The PDK used here is IHP SG13G2 with a modified .lib file: the timing, capacitance and power values were changed, while the .lef, .gds and wire RC files are unchanged. All results below are for the modified .lib, and differ from what the original PDK gives.

$ cat src/rtl/riscv_pkg.sv
// Shared RV32 decode constants and the multiply/divide unit's state type.
package riscv_pkg;

  localparam logic [6:0] OPCODE_RTYPE  = 7'b0110011;
  localparam logic [6:0] FUNCT7_MULDIV = 7'b0000001;

  localparam logic [2:0] F3_MUL    = 3'b000;
  localparam logic [2:0] F3_MULH   = 3'b001;
  localparam logic [2:0] F3_MULHSU = 3'b010;
  localparam logic [2:0] F3_MULHU  = 3'b011;
  localparam logic [2:0] F3_DIV    = 3'b100;
  localparam logic [2:0] F3_DIVU   = 3'b101;
  localparam logic [2:0] F3_REM    = 3'b110;
  localparam logic [2:0] F3_REMU   = 3'b111;

  typedef enum logic [1:0] {
    MD_IDLE = 2'd0,
    MD_MUL  = 2'd1,
    MD_DIV  = 2'd2,
    MD_DONE = 2'd3
  } md_state_t;

endpackage

$ cat src/rtl/md_div_core.sv
// Unsigned radix-2 restoring divider iterator: one quotient bit per step, MSB first.
// quotient_o/remainder_o present the values the current step would produce, so the
// owner can capture the final result on the same edge as the last step.
module md_div_core
  import riscv_pkg::*;
#(
  parameter int unsigned XLEN = 32
) (
  input  logic            clk,
  input  logic            rst,
  input  logic            load_i,
  input  logic            step_i,
  input  logic [XLEN-1:0] dividend_i,
  input  logic [XLEN-1:0] divisor_i,
  output logic [XLEN-1:0] quotient_o,
  output logic [XLEN-1:0] remainder_o
);

  logic [XLEN-1:0] quo_q, quo_d;
  logic [XLEN-1:0] rem_q, rem_d;
  logic [XLEN-1:0] dvs_q;
  logic [XLEN:0]   rem_sh;
  logic [XLEN:0]   diff;

  // One restoring step: shift in next dividend bit, trial-subtract, keep if no borrow.
  always_comb begin
    rem_sh = {rem_q, quo_q[XLEN-1]};
    diff   = rem_sh - {1'b0, dvs_q};
    if (!diff[XLEN]) begin
      rem_d = diff[XLEN-1:0];
      quo_d = {quo_q[XLEN-2:0], 1'b1};
    end else begin
      rem_d = rem_sh[XLEN-1:0];
      quo_d = {quo_q[XLEN-2:0], 1'b0};
    end
  end

  assign quotient_o  = quo_d;
  assign remainder_o = rem_d;

  // Iterator registers: load seeds the dividend into the quotient shifter.
  always_ff @(posedge clk or posedge rst) begin
    if (rst) begin
      quo_q <= '0;
      rem_q <= '0;
      dvs_q <= '0;
    end else if (load_i) begin
      quo_q <= dividend_i;
      rem_q <= '0;
      dvs_q <= divisor_i;
    end else if (step_i) begin
      quo_q <= quo_d;
      rem_q <= rem_d;
    end
  end

endmodule

$ cat src/rtl/ex_muldiv_unit.sv
// Execute-stage RV32M unit: 2-cycle multiply, 33-cycle restoring divide with
// early-out for divide-by-zero and signed overflow. Stalls the pipe while busy.
module ex_muldiv_unit
  import riscv_pkg::*;
#(
  parameter int unsigned XLEN = 32
) (
  input  logic            clk,
  input  logic            rst,
  input  logic            flush,
  input  logic [6:0]      ex_opcode,
  input  logic [6:0]      ex_func7,
  input  logic [2:0]      ex_func3,
  input  logic [XLEN-1:0] ex_op1,
  input  logic [XLEN-1:0] ex_op2,
  input  logic [4:0]      ex_wb_rd,
  output logic            md_stall,
  output logic            md_valid,
  output logic [XLEN-1:0] md_result,
  output logic [4:0]      md_rd
);

  localparam int unsigned CW = $clog2(XLEN);
  localparam logic [XLEN-1:0] INT_MIN = {1'b1, {(XLEN-1){1'b0}}};

  md_state_t state_q, state_d;

  logic [2:0]      f3_q, f3_d;
  logic [4:0]      rd_q, rd_d;
  logic [XLEN-1:0] op1_q, op1_d;
  logic [XLEN-1:0] op2_q, op2_d;
  logic            negq_q, negq_d;
  logic            negr_q, negr_d;
  logic [CW-1:0]   cnt_q, cnt_d;
  logic [XLEN-1:0] result_q, result_d;
  logic [4:0]      mdrd_q, mdrd_d;

  logic            is_m;
  logic            start;
  logic            div_signed;
  logic            div_zero;
  logic            div_ovf;
  logic            op1_neg;
  logic            op2_neg;
  logic [XLEN-1:0] abs1;
  logic [XLEN-1:0] abs2;
  logic [XLEN-1:0] special_res;

  logic            div_load;
  logic            div_step;
  logic [XLEN-1:0] core_quo;
  logic [XLEN-1:0] core_rem;
  logic [XLEN-1:0] fin_quo;
  logic [XLEN-1:0] fin_rem;
  logic [XLEN-1:0] div_res;

  logic            mul_a_sgn;
  logic            mul_b_sgn;
  logic [2*XLEN-1:0] mul_a;
  logic [2*XLEN-1:0] mul_b;
  logic [2*XLEN-1:0] prod;
  logic [XLEN-1:0] mul_res;

  // Decode of the instruction currently in EX, including divide early-out detection.
  always_comb begin
    is_m       = (ex_opcode == OPCODE_RTYPE) && (ex_func7 == FUNCT7_MULDIV);
    start      = is_m && (state_q == MD_IDLE) && !flush;
    div_signed = !ex_func3[0];
    div_zero   = (ex_op2 == '0);
    div_ovf    = div_signed && (ex_op1 == INT_MIN) && (ex_op2 == '1);
    op1_neg    = div_signed && ex_op1[XLEN-1];
    op2_neg    = div_signed && ex_op2[XLEN-1];
    abs1       = op1_neg ? -ex_op1 : ex_op1;
    abs2       = op2_neg ? -ex_op2 : ex_op2;
    if (div_zero) begin
      special_res = ex_func3[1] ? ex_op1 : '1;
    end else begin
      special_res = ex_func3[1] ? '0 : INT_MIN;
    end
  end

  // Multiplier: the 33-bit extended operands are widened to 2*XLEN, which yields
  // the same low 2*XLEN product bits as the full 66-bit signed product.
  always_comb begin
    mul_a_sgn = ((f3_q == F3_MULH) || (f3_q == F3_MULHSU)) && op1_q[XLEN-1];
    mul_b_sgn = (f3_q == F3_MULH) && op2_q[XLEN-1];
    mul_a     = {{XLEN{mul_a_sgn}}, op1_q};
    mul_b     = {{XLEN{mul_b_sgn}}, op2_q};
    prod      = mul_a * mul_b;
    mul_res   = (f3_q == F3_MUL) ? prod[XLEN-1:0] : prod[2*XLEN-1:XLEN];
  end

  md_div_core #(
    .XLEN(XLEN)
  ) u_div (
    .clk         (clk),
    .rst         (rst),
    .load_i      (div_load),
    .step_i      (div_step),
    .dividend_i  (abs1),
    .divisor_i   (abs2),
    .quotient_o  (core_quo),
    .remainder_o (core_rem)
  );

  // Divide sign fix on the final step's magnitudes.
  always_comb begin
    fin_quo = negq_q ? -core_quo : core_quo;
    fin_rem = negr_q ? -core_rem : core_rem;
    div_res = f3_q[1] ? fin_rem : fin_quo;
  end

  // Next-state and datapath control; flush overrides everything except reset.
  always_comb begin
    state_d  = state_q;
    f3_d     = f3_q;
    rd_d     = rd_q;
    op1_d    = op1_q;
    op2_d    = op2_q;
    negq_d   = negq_q;
    negr_d   = negr_q;
    cnt_d    = cnt_q;
    result_d = result_q;
    mdrd_d   = mdrd_q;
    div_load = 1'b0;
    div_step = 1'b0;
    if (flush) begin
      state_d = MD_IDLE;
    end else begin
      case (state_q)
        MD_IDLE: begin
          if (start) begin
            f3_d  = ex_func3;
            rd_d  = ex_wb_rd;
            op1_d = ex_op1;
            op2_d = ex_op2;
            if (!ex_func3[2]) begin
              state_d = MD_MUL;
            end else if (div_zero || div_ovf) begin
              result_d = special_res;
              mdrd_d   = ex_wb_rd;
              state_d  = MD_DONE;
            end else begin
              div_load = 1'b1;
              negq_d   = op1_neg ^ op2_neg;
              negr_d   = op1_neg;
              cnt_d    = CW'(XLEN - 1);
              state_d  = MD_DIV;
            end
          end
        end
        MD_MUL: begin
          result_d = mul_res;
          mdrd_d   = rd_q;
          state_d  = MD_DONE;
        end
        MD_DIV: begin
          div_step = 1'b1;
          if (cnt_q == '0) begin
            result_d = div_res;
            mdrd_d   = rd_q;
            state_d  = MD_DONE;
          end else begin
            cnt_d = cnt_q - 1'b1;
          end
        end
        MD_DONE: begin
          state_d = MD_IDLE;
        end
        default: begin
          state_d = MD_IDLE;
        end
      endcase
    end
  end

  // State and datapath registers.
  always_ff @(posedge clk or posedge rst) begin
    if (rst) begin
      state_q  <= MD_IDLE;
      f3_q     <= '0;
      rd_q     <= '0;
      op1_q    <= '0;
      op2_q    <= '0;
      negq_q   <= 1'b0;
      negr_q   <= 1'b0;
      cnt_q    <= '0;
      result_q <= '0;
      mdrd_q   <= '0;
    end else begin
      state_q  <= state_d;
      f3_q     <= f3_d;
      rd_q     <= rd_d;
      op1_q    <= op1_d;
      op2_q    <= op2_d;
      negq_q   <= negq_d;
      negr_q   <= negr_d;
      cnt_q    <= cnt_d;
      result_q <= result_d;
      mdrd_q   <= mdrd_d;
    end
  end

  // Stall drops in DONE so the EX instruction retires on that edge.
  always_comb begin
    md_stall  = !flush && (start || (state_q == MD_MUL) || (state_q == MD_DIV));
    md_valid  = !flush && (state_q == MD_DONE);
    md_result = result_q;
    md_rd     = mdrd_q;
  end

endmodule

$ cat config.mk
export PLATFORM = ihp-sg13g2
export DESIGN_NAME = ex_muldiv_unit
export DESIGN_NICKNAME = d
export VERILOG_FILES = /design/src/rtl/riscv_pkg.sv /design/src/rtl/md_div_core.sv /design/src/rtl/ex_muldiv_unit.sv
export SDC_FILE = /design/constraint.sdc
export NUM_CORES = 2
export LEC_CHECK = 0
export BUFFER_PORTS_ARGS = -buffer_cell sg13g2_buf_2
export CAP_MARGIN = 10
export CORE_ASPECT_RATIO = 0.9
export CORE_UTILIZATION = 45
export CTS_CLUSTER_SIZE = 7
export DETAILED_ROUTE_END_ITERATION = 12
export LIB_FILES = /design/modified/sg13g2_stdcell_typ_1p20V_25C.lib
export PLACE_DENSITY = 0.64
export SLEW_MARGIN = 10
export SYNTH_ARGS = -nofsm -noshare
export SYNTH_HDL_FRONTEND = slang
export SYNTH_SLANG_ARGS = --single-unit
$ cat constraint.sdc
create_clock -name clk -period 5.7 [get_ports clk]
set_clock_uncertainty 0.05 [all_clocks]
set_input_delay 0.57 -clock clk [delete_from_list [all_inputs] [get_ports clk]]
set_output_delay 0.57 -clock clk [all_outputs]
set_load 0.02 [all_outputs]
$ cat ihp-sg13g2_excerpts/config.mk
# Some lines of ihp-sg13g2/config.mk
# The design's config.mk overrides what is set with ?=.
export DONT_USE_CELLS += \
sg13g2_lgcp_1 \
sg13g2_sighold \
sg13g2_slgcp_1 \
sg13g2_dfrbp_2
export MIN_ROUTING_LAYER    ?= Metal2
export MAX_ROUTING_LAYER    ?= Metal5
$ cat ihp-sg13g2_excerpts/tech.lef
# Some lines of ihp-sg13g2/lef/sg13g2_tech.lef
LAYER Metal1
  TYPE ROUTING ;
  DIRECTION HORIZONTAL ;
  PITCH 0.42 ;
  WIDTH 0.16 ;
END Metal1
LAYER Metal2
  TYPE ROUTING ;
  DIRECTION VERTICAL ;
  PITCH 0.48 ;
  WIDTH 0.20 ;
END Metal2
LAYER Metal3
  TYPE ROUTING ;
  DIRECTION HORIZONTAL ;
  PITCH 0.42 ;
  WIDTH 0.20 ;
END Metal3
LAYER Metal4
  TYPE ROUTING ;
  DIRECTION VERTICAL ;
  PITCH 0.48 ;
  WIDTH 0.20 ;
END Metal4
LAYER Metal5
  TYPE ROUTING ;
  DIRECTION HORIZONTAL ;
  PITCH 0.42 ;
  WIDTH 0.20 ;
END Metal5
# Some lines of ihp-sg13g2/lef/sg13g2_stdcell.lef
SITE CoreSite
  CLASS CORE ;
  SIZE 0.48 BY 3.78 ;
END CoreSite
$ cat ihp-sg13g2_excerpts/setRC.tcl
# Some lines of ihp-sg13g2/setRC.tcl
# Resistance in kohm and capacitance in pF, per um of wire. Final timing uses extracted values instead.
set_layer_rc -layer Metal2 -resistance 2.53519E-03 -capacitance 1.69121E-04
set_layer_rc -layer Metal3 -resistance 1.54329E-03 -capacitance 1.82832E-04
set_layer_rc -layer Metal4 -resistance 6.31424E-04 -capacitance 1.66454E-04
set_layer_rc -layer Metal5 -resistance 6.84051E-04 -capacitance 8.57431E-05
set_wire_rc -signal -resistance 2.07259E-03 -capacitance 1.73072E-04
set_wire_rc -clock -resistance 2.48603E-03 -capacitance 1.44812E-04
$ cat ihp-sg13g2_excerpts/modified/cells.lib
/* modified .lib (not the original values) */
/* Excerpt of the modified library that the flow read. Cells: for some kinds of gate, the type with
   the most instances after synthesis. Some cells of the worst setup path after synthesis are
   included. Some of that path's arcs have their delay table, with only the index points near the
   path's slews and loads. Of an arc's conditions, only those that set its delay on the path are
   kept. The other tables are samples, cut to their first index points. Other cells, attributes and
   tables are omitted. */
/* /design/modified/sg13g2_stdcell_typ_1p20V_25C.lib (modified) */
library (sg13g2_stdcell_typ_1p20V_25C) {
  delay_model : table_lookup;
  capacitive_load_unit (1,pf);
  leakage_power_unit : "1pW";
  time_unit : "1ns";
  voltage_unit : "1V";
  nom_voltage : 1.2;
  power_lut_template (POWER_7x7ds1) {
    variable_1 : input_transition_time;
    variable_2 : total_output_net_capacitance;
  }
  lu_table_template (TIMING_DELAY_7x7ds1) {
    variable_1 : input_net_transition;
    variable_2 : total_output_net_capacitance;
  }
  cell (sg13g2_a21oi_1) {
    area : 9.072;
    cell_leakage_power : 211.782;
    pin (Y) {
      direction : "output";
      function : "!((A1*A2)+B1)";
      max_capacitance : 0.3;
    }
    pin (A1) {
      direction : "input";
      capacitance : 0.00262211;
    }
    pin (A2) {
      direction : "input";
      capacitance : 0.00265306;
    }
    pin (B1) {
      direction : "input";
      capacitance : 0.00250411;
    }
  }
  cell (sg13g2_a221oi_1) {
    area : 14.5152;
    pin (Y) {
      direction : "output";
      function : "!((A1*A2)+(B1*B2)+C1)";
      max_capacitance : 0.3;
      timing () {
        related_pin : "A2";
        timing_sense : negative_unate;
        timing_type : combinational;
        when : "(A1 * B1 * !B2 * !C1)";
        cell_rise (TIMING_DELAY_7x7ds1) {
          index_1 ("0.0186, 0.0966");
          index_2 ("0.001, 0.0234");
          values ( \
            "0.143531, 0.385118", \
            "0.180154, 0.423262" \
          );
        }
      }
    }
    pin (A1) {
      direction : "input";
      capacitance : 0.0025809;
    }
    pin (A2) {
      direction : "input";
      capacitance : 0.00261215;
    }
    pin (B1) {
      direction : "input";
      capacitance : 0.00254434;
    }
    pin (B2) {
      direction : "input";
      capacitance : 0.00262791;
    }
    pin (C1) {
      direction : "input";
      capacitance : 0.00248463;
    }
  }
  cell (sg13g2_and2_1) {
    area : 9.072;
    cell_leakage_power : 185.774;
    pin (X) {
      direction : "output";
      function : "(A*B)";
      max_capacitance : 0.3;
      timing () {
        related_pin : "A";
        timing_sense : positive_unate;
        timing_type : combinational;
        cell_fall (TIMING_DELAY_7x7ds1) {
          index_1 ("0.0186, 0.0966, 0.174");
          index_2 ("0.001, 0.0234");
          values ( \
            "0.0620186, 0.123528", \
            "0.0989313, 0.161974", \
            "0.121938, 0.186744" \
          );
        }
      }
    }
    pin (A) {
      direction : "input";
      capacitance : 0.00264426;
    }
    pin (B) {
      direction : "input";
      capacitance : 0.00263756;
    }
  }
  cell (sg13g2_buf_1) {
    area : 7.2576;
    cell_leakage_power : 189.745;
    pin (X) {
      direction : "output";
      function : "A";
      max_capacitance : 0.3;
    }
    pin (A) {
      direction : "input";
      capacitance : 0.00215022;
    }
  }
  cell (sg13g2_buf_16) {
    area : 45.36;
    pin (X) {
      direction : "output";
      function : "A";
      max_capacitance : 4.8;
      timing () {
        related_pin : "A";
        timing_sense : positive_unate;
        timing_type : combinational;
        cell_rise (TIMING_DELAY_7x7ds1) {
          index_1 ("0.0186, 0.0966, 0.174");
          index_2 ("0.001, 0.3744, 0.624");
          values ( \
            "0.0716411, 0.166326, 0.222724", \
            "0.119821, 0.216033, 0.272312", \
            "0.151073, 0.249866, 0.305896" \
          );
        }
      }
    }
    pin (A) {
      direction : "input";
      capacitance : 0.0161974;
    }
  }
  cell (sg13g2_dfrbpq_1) {
    area : 48.9888;
    cell_leakage_power : 735.143;
    pin (Q) {
      direction : "output";
      function : "IQ";
      max_capacitance : 0.3;
      timing () {
        related_pin : "CLK";
        timing_sense : non_unate;
        timing_type : rising_edge;
        cell_rise (TIMING_DELAY_7x7ds1) {
          index_1 ("0.0186, 0.0966");
          index_2 ("0.001, 0.0234");
          values ( \
            "0.153186, 0.217125", \
            "0.190005, 0.254508" \
          );
        }
      }
    }
    pin (CLK) {
      direction : "input";
      capacitance : 0.00232653;
    }
    pin (D) {
      direction : "input";
      capacitance : 0.00119248;
    }
    pin (RESET_B) {
      direction : "input";
      capacitance : 0.00427279;
    }
    ff (IQ,IQN) {
      clear : "RESET_B'";
      clocked_on : "CLK";
      next_state : "D";
    }
  }
  cell (sg13g2_inv_1) {
    area : 5.4432;
    cell_leakage_power : 111.516;
    pin (Y) {
      direction : "output";
      function : "!(A)";
      max_capacitance : 0.3;
      timing () {
        related_pin : "A";
        timing_sense : negative_unate;
        timing_type : combinational;
        cell_rise (TIMING_DELAY_7x7ds1) {
          index_1 ("0.0186, 0.0966, 0.174");
          index_2 ("0.001, 0.0234");
          values ( \
            "0.0162461, 0.0670686", \
            "0.0314684, 0.100629", \
            "0.0390728, 0.127214" \
          );
        }
      }
    }
    pin (A) {
      direction : "input";
      capacitance : 0.00255203;
    }
  }
  cell (sg13g2_mux2_1) {
    area : 18.144;
    cell_leakage_power : 468.044;
    pin (X) {
      direction : "output";
      function : "(!S*A0)+(S*A1)";
      max_capacitance : 0.3;
      timing () {
        related_pin : "A0";
        timing_sense : positive_unate;
        timing_type : combinational;
        cell_rise (TIMING_DELAY_7x7ds1) {
          index_1 ("0.0186, 0.0966, 0.174");
          index_2 ("0.001, 0.0234");
          values ( \
            "0.101869, 0.192928", \
            "0.147661, 0.239148", \
            "0.178822, 0.271461" \
          );
        }
      }
    }
    pin (A0) {
      direction : "input";
      capacitance : 0.00286397;
    }
    pin (A1) {
      direction : "input";
      capacitance : 0.00297115;
    }
    pin (S) {
      direction : "input";
      capacitance : 0.00520182;
    }
  }
  cell (sg13g2_nand2_1) {
    area : 7.2576;
    cell_leakage_power : 129.993;
    pin (Y) {
      direction : "output";
      function : "!(A*B)";
      max_capacitance : 0.3;
      timing () {
        related_pin : "B";
        timing_sense : negative_unate;
        timing_type : combinational;
        cell_fall (TIMING_DELAY_7x7ds1) {
          index_1 ("0.0186, 0.0966, 0.174");
          index_2 ("0.001, 0.0234");
          values ( \
            "0.0315548, 0.115358", \
            "0.053725, 0.148554", \
            "0.0665741, 0.176723" \
          );
        }
      }
      internal_power () {
        related_pin : "B";
        rise_power (POWER_7x7ds1) {
          index_1 ("0.0186, 0.0966, 0.174");
          index_2 ("0.001, 0.0234");
          values ( \
            "0.00189897, 0.0020426", \
            "0.00175046, 0.00191008", \
            "0.00186371, 0.00185004" \
          );
        }
      }
    }
    pin (A) {
      direction : "input";
      capacitance : 0.00285707;
    }
    pin (B) {
      direction : "input";
      capacitance : 0.00294834;
    }
  }
  cell (sg13g2_nor2_1) {
    area : 7.2576;
    cell_leakage_power : 84.582;
    pin (Y) {
      direction : "output";
      function : "!(A+B)";
      max_capacitance : 0.3;
      timing () {
        related_pin : "A";
        timing_sense : negative_unate;
        timing_type : combinational;
        cell_rise (TIMING_DELAY_7x7ds1) {
          index_1 ("0.0186, 0.0966, 0.174");
          index_2 ("0.001, 0.0234, 0.039");
          values ( \
            "0.0427869, 0.176375, 0.26795", \
            "0.0669228, 0.208121, 0.300003", \
            "0.0800374, 0.23582, 0.328875" \
          );
        }
      }
    }
    pin (A) {
      direction : "input";
      capacitance : 0.00276702;
    }
    pin (B) {
      direction : "input";
      capacitance : 0.00265634;
    }
  }
  cell (sg13g2_o21ai_1) {
    area : 9.072;
    cell_leakage_power : 135.505;
    pin (Y) {
      direction : "output";
      function : "!((A1+A2)*B1)";
      max_capacitance : 0.3;
      timing () {
        related_pin : "A1";
        timing_sense : negative_unate;
        timing_type : combinational;
        cell_rise (TIMING_DELAY_7x7ds1) {
          index_1 ("0.0186, 0.0966");
          index_2 ("0.001, 0.0234, 0.039");
          values ( \
            "0.0494627, 0.165484, 0.244928", \
            "0.0705577, 0.189464, 0.269117" \
          );
        }
      }
      internal_power () {
        related_pin : "B1";
        rise_power (POWER_7x7ds1) {
          index_1 ("0.0186, 0.0966");
          index_2 ("0.001, 0.0234, 0.039");
          values ( \
            "0.00170888, 0.00222709, 0.0022194", \
            "0.00155412, 0.00198893, 0.00202825" \
          );
        }
      }
    }
    pin (A1) {
      direction : "input";
      capacitance : 0.00310183;
    }
    pin (A2) {
      direction : "input";
      capacitance : 0.00307335;
    }
    pin (B1) {
      direction : "input";
      capacitance : 0.00295286;
    }
  }
  cell (sg13g2_or2_1) {
    area : 9.072;
    cell_leakage_power : 217.152;
    pin (X) {
      direction : "output";
      function : "(A+B)";
      max_capacitance : 0.3;
    }
    pin (A) {
      direction : "input";
      capacitance : 0.00232062;
    }
    pin (B) {
      direction : "input";
      capacitance : 0.00215929;
    }
  }
  cell (sg13g2_or3_1) {
    area : 12.7008;
    pin (X) {
      direction : "output";
      function : "(A+B+C)";
      max_capacitance : 0.3;
      timing () {
        related_pin : "B";
        timing_sense : positive_unate;
        timing_type : combinational;
        cell_fall (TIMING_DELAY_7x7ds1) {
          index_1 ("0.0186, 0.0966, 0.174");
          index_2 ("0.001, 0.0234");
          values ( \
            "0.166539, 0.264022", \
            "0.203154, 0.300985", \
            "0.23032, 0.330208" \
          );
        }
      }
    }
    pin (A) {
      direction : "input";
      capacitance : 0.00243858;
    }
    pin (B) {
      direction : "input";
      capacitance : 0.00237597;
    }
    pin (C) {
      direction : "input";
      capacitance : 0.0022589;
    }
  }
  cell (sg13g2_xnor2_1) {
    area : 14.5152;
    cell_leakage_power : 315.523;
    pin (Y) {
      direction : "output";
      function : "!(A^B)";
      max_capacitance : 0.3;
      internal_power () {
        related_pin : "B";
        rise_power (POWER_7x7ds1) {
          index_1 ("0.0186, 0.0966");
          index_2 ("0.001, 0.0234");
          values ( \
            "0.00572736, 0.00570355", \
            "0.00548458, 0.00559809" \
          );
        }
      }
    }
    pin (A) {
      direction : "input";
      capacitance : 0.00505961;
    }
    pin (B) {
      direction : "input";
      capacitance : 0.00457948;
    }
  }
  cell (sg13g2_xor2_1) {
    area : 14.5152;
    pin (X) {
      direction : "output";
      function : "(A^B)";
      max_capacitance : 0.3;
      timing () {
        related_pin : "B";
        timing_sense : non_unate;
        timing_type : combinational;
        cell_fall (TIMING_DELAY_7x7ds1) {
          index_1 ("0.0186, 0.0966");
          index_2 ("0.001, 0.0234");
          values ( \
            "0.0312351, 0.107321", \
            "0.0547301, 0.140904" \
          );
        }
      }
    }
    pin (A) {
      direction : "input";
      capacitance : 0.00517074;
    }
    pin (B) {
      direction : "input";
      capacitance : 0.00462205;
    }
  }
}
(results with the modified .lib)
### Yosys cells after proc, flatten, opt, wreduce, memory -nomap -nowiden

Index checks and enable logic that the tools add are counted.

| word-level totals | value |
|---|---|
| bits in registers | 214 |
| input bits | 89 |
| output and inout port bits | 39 |
| logic and storage cells | 112 |

| operators by class | value |
|---|---|
| add/sub/neg operators | 6 |
| multipliers | 1 |
| equality and inequality tests | 17 |
| mux-type cells | 43 |
| bitwise operators | 3 |
| reduce and logical (&&, ||, !) cells | 29 |

Operators by type and width:

| cell | count |
|---|---|
| 32-bit 2-to-1 mux | 18 |
| 32-bit negator | 4 |
| 32-bit one-hot mux with 3 select lines | 1 |
| 32-bit == test (second input constant) | 2 |
| 33-bit by 33-bit multiplier with 64-bit output | 1 |
| 5-bit 2-to-1 mux | 8 |
| 33-bit by 32-bit subtractor with 33-bit output | 1 |
| 32-bit zero test | 1 |
| 5-bit one-hot mux with 3 select lines | 1 |
| 6-bit AND reduction | 2 |
| 1-bit logical AND | 11 |
| 2-bit inequality test (second input constant) | 5 |
| 5-bit one-hot mux with 2 select lines | 1 |
| 1-bit 2-to-1 mux | 9 |
| 2-bit 2-to-1 mux | 4 |
| 2-bit one-hot mux with 4 select lines | 1 |
| 7-bit by 1-bit == test with 1-bit output (second input constant) | 1 |
| 7-bit by 6-bit == test with 1-bit output (second input constant) | 1 |
| 3-bit inequality test (second input constant) | 2 |
| 5-bit zero test | 1 |
| 5-bit AND reduction | 1 |
| 5-bit by 1-bit subtractor with 5-bit output (second input constant) | 1 |
| 2-bit == test (second input constant) | 2 |
| 1-bit logical OR | 4 |
| other kinds (13) | 16 |

### Depth between registers and ports, before layout

| depth | value |
|---|---|
| depth in word-level cells | 10 |
| mapped depth | 47 |
| gate-level depth less buffers | 31 |

### By module

A second synthesis with hierarchy kept.

| unflattened totals | value |
|---|---|
| cells, all modules | 12544 |
| area total of the unflattened synthesis | 140905.2 um^2 |

By module, submodules not included:

| module | times used | cells each | area each (um^2) | sequential area each (um^2) |
|---|---|---|---|---|
| ex_muldiv_unit | 1 | 11743 | 129353.1 | 5780.7 |
| md_div_core | 1 | 801 | 11552.1 | 4702.9 |

### Least setup slack after synthesis

No wires, ideal clock.

| path | value |
|---|---|
| path type | register to register |
| from | reg op1_q[5] |
| to | reg result_q[25], in the netlist md_result[25] |
| data arrival time | 4.976 ns |
| required time | 5.522 ns |
| path slack | 0.546 ns |
| cell stages (with the launch flop) | 43 |
| clock period less this slack | 5.154 ns |
| cell sequence | dfrbpq_1 > buf_8 > buf_16 > nand2_1 > xnor2_1 > xnor2_1 > a21oi_2 > or3_1 > a21o_1 > buf_4 > and2_1 > buf_2 > a22oi_1 > buf_4 > nor3_1 > buf_4 > or3_1 > a21o_1 > [... 7 more ...] > o21ai_1 > or4_1 > a221oi_1 > buf_2 > a21oi_2 > o21ai_1 > buf_4 > a221oi_1 > o21ai_1 > buf_4 > o21ai_1 > a221oi_1 > a21o_1 > a21oi_1 > o21ai_1 > xor2_1 > a221oi_1 > a21oi_1 |

| on the way | value |
|---|---|
| word-level cells in the longest chain between the ends | 3 |

RTL lines:

| item | RTL line | RTL |
|---|---|---|
| start: declaration | ex_muldiv_unit.sv:30 | `logic [XLEN-1:0] op1_q, op1_d;` |
| start signal: assignment | ex_muldiv_unit.sv:194 | `op1_q <= op1_d;` |
| 33-bit by 33-bit multiplier with 64-bit output | ex_muldiv_unit.sv:89 | `prod = mul_a * mul_b;` |
| 32-bit 2-to-1 mux | ex_muldiv_unit.sv:90 | `mul_res = (f3_q == F3_MUL) ? prod[XLEN-1:0] : prod[2*XLEN-1:XLEN];` |
| 32-bit one-hot mux with 3 select lines | ex_muldiv_unit.sv:130 | `case (state_q)` |
| end signal: assignment | ex_muldiv_unit.sv:199 | `result_q <= result_d;` |
| end: declaration | ex_muldiv_unit.sv:35 | `logic [XLEN-1:0] result_q, result_d;` |

Every way passes these cells.
A chain may end at the register's enable or synchronous reset.

### Worst setup path in the final report

| path | value |
|---|---|
| from | reg op2_q[5] |
| to | reg result_q[31], in the netlist md_result[31] |

| on the way | value |
|---|---|
| word-level cells in the longest chain between the ends | 3 |

RTL lines:

| item | RTL line | RTL |
|---|---|---|
| start: declaration | ex_muldiv_unit.sv:31 | `logic [XLEN-1:0] op2_q, op2_d;` |
| start signal: assignment | ex_muldiv_unit.sv:195 | `op2_q <= op2_d;` |
| 33-bit by 33-bit multiplier with 64-bit output | ex_muldiv_unit.sv:89 |  |
| 32-bit 2-to-1 mux | ex_muldiv_unit.sv:90 |  |
| 32-bit one-hot mux with 3 select lines | ex_muldiv_unit.sv:130 |  |

Every way passes these cells.

### The excerpt's cells in the synthesized netlist

Cells by type:

| library cell | count | area (um^2) |
|---|---|---|
| xnor2_1 | 1832 | 26591.8 |
| nand2_1 | 1830 | 13281.4 |
| o21ai_1 | 1209 | 10968.0 |
| buf_1 | 985 | 7148.7 |
| nor2_1 | 739 | 5363.4 |
| a21oi_1 | 706 | 6404.8 |
| xor2_1 | 553 | 8026.9 |
| inv_1 | 323 | 1758.2 |
| and2_1 | 316 | 2866.8 |
| or2_1 | 263 | 2385.9 |
| dfrbpq_1 | 214 | 10483.6 |
| a221oi_1 | 108 | 1567.6 |
| mux2_1 | 106 | 1923.3 |
| or3_1 | 76 | 965.3 |
| buf_16 | 13 | 589.7 |
| other types (22) | 2577 | 29262.3 |
| all cells | 11850 | 129587.7 |

### Cell delays on the worst setup path before layout

No wires, ideal clock.

| launch | value |
|---|---|
| path type | register to register |
| launch clock arrival | 0.0000 ns |

Arc by arc:

| library cell | timing arc | transitions | input transition (ns) | fanout | load capacitance (pF) | arc delay (ns) |
|---|---|---|---|---|---|---|
| dfrbpq_1 | CLK->Q | rise->rise | 0.0000 | 1 | 0.0083 | 0.1651 |
| buf_8 | A->X | rise->rise | 0.0442 | 3 | 0.0223 | 0.0981 |
| buf_16 | A->X | rise->rise | 0.0330 | 10 | 0.0390 | 0.0902 |
| nand2_1 | B->Y | rise->fall | 0.0311 | 1 | 0.0046 | 0.0487 |
| xnor2_1 | B->Y | fall->fall | 0.0373 | 1 | 0.0046 | 0.0754 |
| xnor2_1 | B->Y | fall->rise | 0.0393 | 3 | 0.0128 | 0.1008 |
| a21oi_2 | A1->Y | rise->fall | 0.1104 | 3 | 0.0074 | 0.1002 |
| or3_1 | B->X | fall->fall | 0.0681 | 2 | 0.0052 | 0.2082 |
| a21o_1 | A2->X | fall->fall | 0.0535 | 1 | 0.0034 | 0.1469 |
| buf_4 | A->X | fall->fall | 0.0354 | 7 | 0.0179 | 0.1053 |
| and2_1 | A->X | fall->fall | 0.0374 | 1 | 0.0024 | 0.0749 |
| buf_2 | A->X | fall->fall | 0.0221 | 3 | 0.0126 | 0.1002 |
| [... 19 more ...] | n/a | n/a | n/a | n/a | n/a | n/a |
| buf_4 | A->X | rise->rise | 0.0562 | 3 | 0.0099 | 0.1258 |
| a221oi_1 | B2->Y | rise->fall | 0.0373 | 2 | 0.0052 | 0.0910 |
| o21ai_1 | A1->Y | fall->rise | 0.0951 | 1 | 0.0037 | 0.0843 |
| buf_4 | A->X | rise->rise | 0.0592 | 4 | 0.0131 | 0.1312 |
| o21ai_1 | A2->Y | rise->fall | 0.0412 | 1 | 0.0026 | 0.0392 |
| a221oi_1 | A2->Y | fall->rise | 0.0273 | 2 | 0.0076 | 0.2188 |
| a21o_1 | A1->X | rise->rise | 0.1990 | 1 | 0.0027 | 0.1858 |
| a21oi_1 | A2->Y | rise->fall | 0.0389 | 2 | 0.0080 | 0.0988 |
| o21ai_1 | A1->Y | fall->rise | 0.0830 | 1 | 0.0047 | 0.0864 |
| xor2_1 | B->X | rise->fall | 0.0645 | 1 | 0.0026 | 0.0508 |
| a221oi_1 | B1->Y | fall->rise | 0.0357 | 1 | 0.0026 | 0.1396 |
| a21oi_1 | B1->Y | rise->fall | 0.1256 | 1 | 0.0012 | 0.0595 |

| end of the path | value |
|---|---|
| data arrival time | 4.9761 ns |
| required time | 5.5220 ns |
| path slack | 0.5459 ns |

(results with the modified .lib)
==> flow_summary.toml <==
[outcome]
status = "finished with violations"
failed_checks = "negative setup slack"

[placement]
place_inst = 12400
gp_congestion = 0.527
place_hpwl_um = 290000
postPlaceCellArea_mm2 = 0.132
port_buffers = 127

[synth]
synthTopCellsByArea = "xnor2_1 21%, nand2_1 10%, o21ai_1 8.5%, dfrbpq_1 8.1%, xor2_1 6.2%"
ys_ff_latch = 214
synth_top_area_share_pct = 20.5
synth_cells = 11900
ys_types = 37
mappedNetlistNets = 11900
ys_seq_area_share_pct = 8.09
ys_warn_count = 1
yosys.area.top_type = "xnor2_1"
yosys.cell_count.top_type = "xnor2_1"
synth_ff_type = "dfrbpq_1"
synthesis.area_mm2 = 0.130
synth_area_per_cell_um2 = 10.9
synth_common_cells = "1832 x xnor2_1, 1830 x nand2_1, 1209 x o21ai_1"

[timing]
timing.fmax_mhz = 171
fin_setup_tns_ns = -0.726
worstMarginPinSlew_ns = 0.527
drv_fanout = 0
rsz0062_at_grt = "true"
final-setup-viol-count = 7
hold_viol = 0
relSlewSlack_pct = 79.0
period_share_pct = 103
final_max_slew_viol_count = 0
fin_crit_ns = 5.85
finalWorstSetupSlack_ns = -0.151

[finish]
finalInstanceArea_mm2 = 0.135
syn_to_final_growth_pct = 4.47
regArea_mm2 = 0.0105
multi_input_area_mm2 = 0.101
drive_above_1_share_pct = 5.36
fin_nets = 12600
final_cells = 12500
fillers = 18200

[flow_run]
drv_cap = 0

[routing]
ant_nets = 0
wl_metal2_um = 154000
drc = 0
drt_first_pass_iters = 5
drt-total-wl_um = 339000
wl_per_cell_um = 27.0
dr_wl_metal3_um = 158000
vias_per_cell = 6.31
num_vias = 79200
drtIter0Drc = 5517
dr_wl_metal4_um = 25300

[clock_network]
root_buffer = "buf_16"
cts_sinks = 214
cts.clk_slew.worst_paths_ns = 0.03
htree_levels = 3
clk_latency_ns = 0.37
cts_tree = "done"
numCtsBuffers = 40
max-clock-path-buffers = 3

[power]
ir_drop_uv = 2750
finalPower_uw = 3140
pwr_density_cell_mw_per_mm2 = 23.2
p_leak_uw = 17.5

[floorplan]
die_h_um = 544
die_w_um = 601
ios = 128
nWellTaps = 0
dieArea_mm2 = 0.327
start_util_pct = 45.3
rows = 134
fp.coreArea_mm2 = 0.286

[setup_path]
arrival_ns = 6.03
max_stage_delay_ns = 0.37
startpoint_type = "flip-flop"
cp_max_fo = 5
end_kind = "flip-flop"
cp.required_ns = 5.88
crit_path_top_delay_cell = "or4_1"
path_class = "reg -> reg"

[global_routing]
grt_pass1_vias = 74200
grt_usage_pct = 12.9
grt_max_degree = 9
antenna_found_initial = 1
overflow = 0
grt_pass1_wl_um = 508000

[worst_hold_path]
hold_class = "reg -> reg"
-- state kept, by name, indices dropped and copies added, names as in the netlist --
name	cells
cnt_q	5
u_div.rem_q	32
rd_q	5
op2_q	32
md_result	32
state_q	2
u_div.quo_q	32
md_rd	5
op1_q	32
f3_q	3
u_div.dvs_q	32
negq_q	1
negr_q	1
-- worst max-delay path: cells and delay by family, from the launching register on --
kind	cells	cell delay (ns)
buffers and inverters	5	0.79
AOI/OAI and AO/OA	21	3.05
DFF	1	0.23
xor gates and xnor gates	2	0.25
and+or+nand+nor	8	1.35
-- metal layers --
metal   GRT usage (%)  part of all wire [%]  vias up
Metal1              -                     -    39900
Metal2           28.7                    46    35900
Metal5         0.0752                  0.36        -
Metal4           1.17                   7.5       91
Metal3           22.0                    47     3339
-- what timing repair did --
action                     CTS  global route
resized for setup           28           137
pin swaps                   23            85
setup buffers               19            49
hold buffers                 0             0
setup endpoints to repair   20            29
-- path summary, 6_finish.rpt --
check	startpoint	to	slack, ns	depth (start not counted)
worst max-delay path	op2_q[5]	md_result[31]	-0.15	36
worst min-delay path	md_rd[0]	md_rd[0]	0.21	2
worst max register to register	op2_q[5]	md_result[31]	-0.15	36
worst min register to register	md_rd[0]	md_rd[0]	0.21	2
max in group asynchronous	rst	op1_q[0]	3.44	7
min in group asynchronous	rst	u_div.quo_q[29]	0.52	2
-- power by group --
part           total (uW)  switching, uW  internal (uW)
Sequential           1460           2.59           1450
Combinational         328            221            105
Clock                1350            541            796
-- cells in the final DEF (no fill, tap or decap), types with 106 or more instances in the layout --
cell type	synthesis	final
xor2_1	553	553
nand3_1	246	246
inv_1	323	323
nand4_1	226	226
a22oi_1	298	298
dfrbpq_1	214	194
xnor2_1	1832	1832
and2_1	316	314
nor3_1	190	182
nand2b_1	240	238
a21oi_1	706	671
a21o_1	266	264
mux2_1	106	106
buf_8	134	126
nand2_1	1830	1825
nor2b_1	175	173
buf_2	358	323
a221oi_1	108	108
buf_1	985	1832
o21ai_1	1209	1209
nor2_1	739	733
or2_1	263	262
-- stage by stage --
| stage | utilization [%] | hold slack [ns] | setup WS (ns) |
|---|---|---|---|
| after floorplan | - | 0.194 | 0.546 |
| after global placement | 46.2 | 0.202 | -0.0658 |
| after detailed placement | 46.2 | 0.204 | -0.206 |
| after CTS | 47.0 | 0.213 | -0.0522 |
| after global routing | 47.3 | 0.226 | -0.546 |
| final | 47.3 | 0.210 | -0.151 |
-- cell type report --
class	instances	share of cell area, %
inverter	325	1.31
clock buffer	42	1.38
multi-input combinational	9626	74.4
sequential	214	7.77
clock inverter	1	0.00536
timing repair buffer	2339	15.1
antenna	1	0.00402
-- kinds of logic (layout without fill, tap and decap cells) --
kind of cell	Yosys count	after routing	share of synthesized area, %
compound gates	2607	2607	19.9
simple gates	4527	4527	29.3
mux	107	107	1.51
buf+inv	2010	2707	14.5
xor+xnor	2385	2385	26.7
other cells	0	1	0
flops	214	214	8.09
No activity file was read; power rests on OpenSTA's default activity.
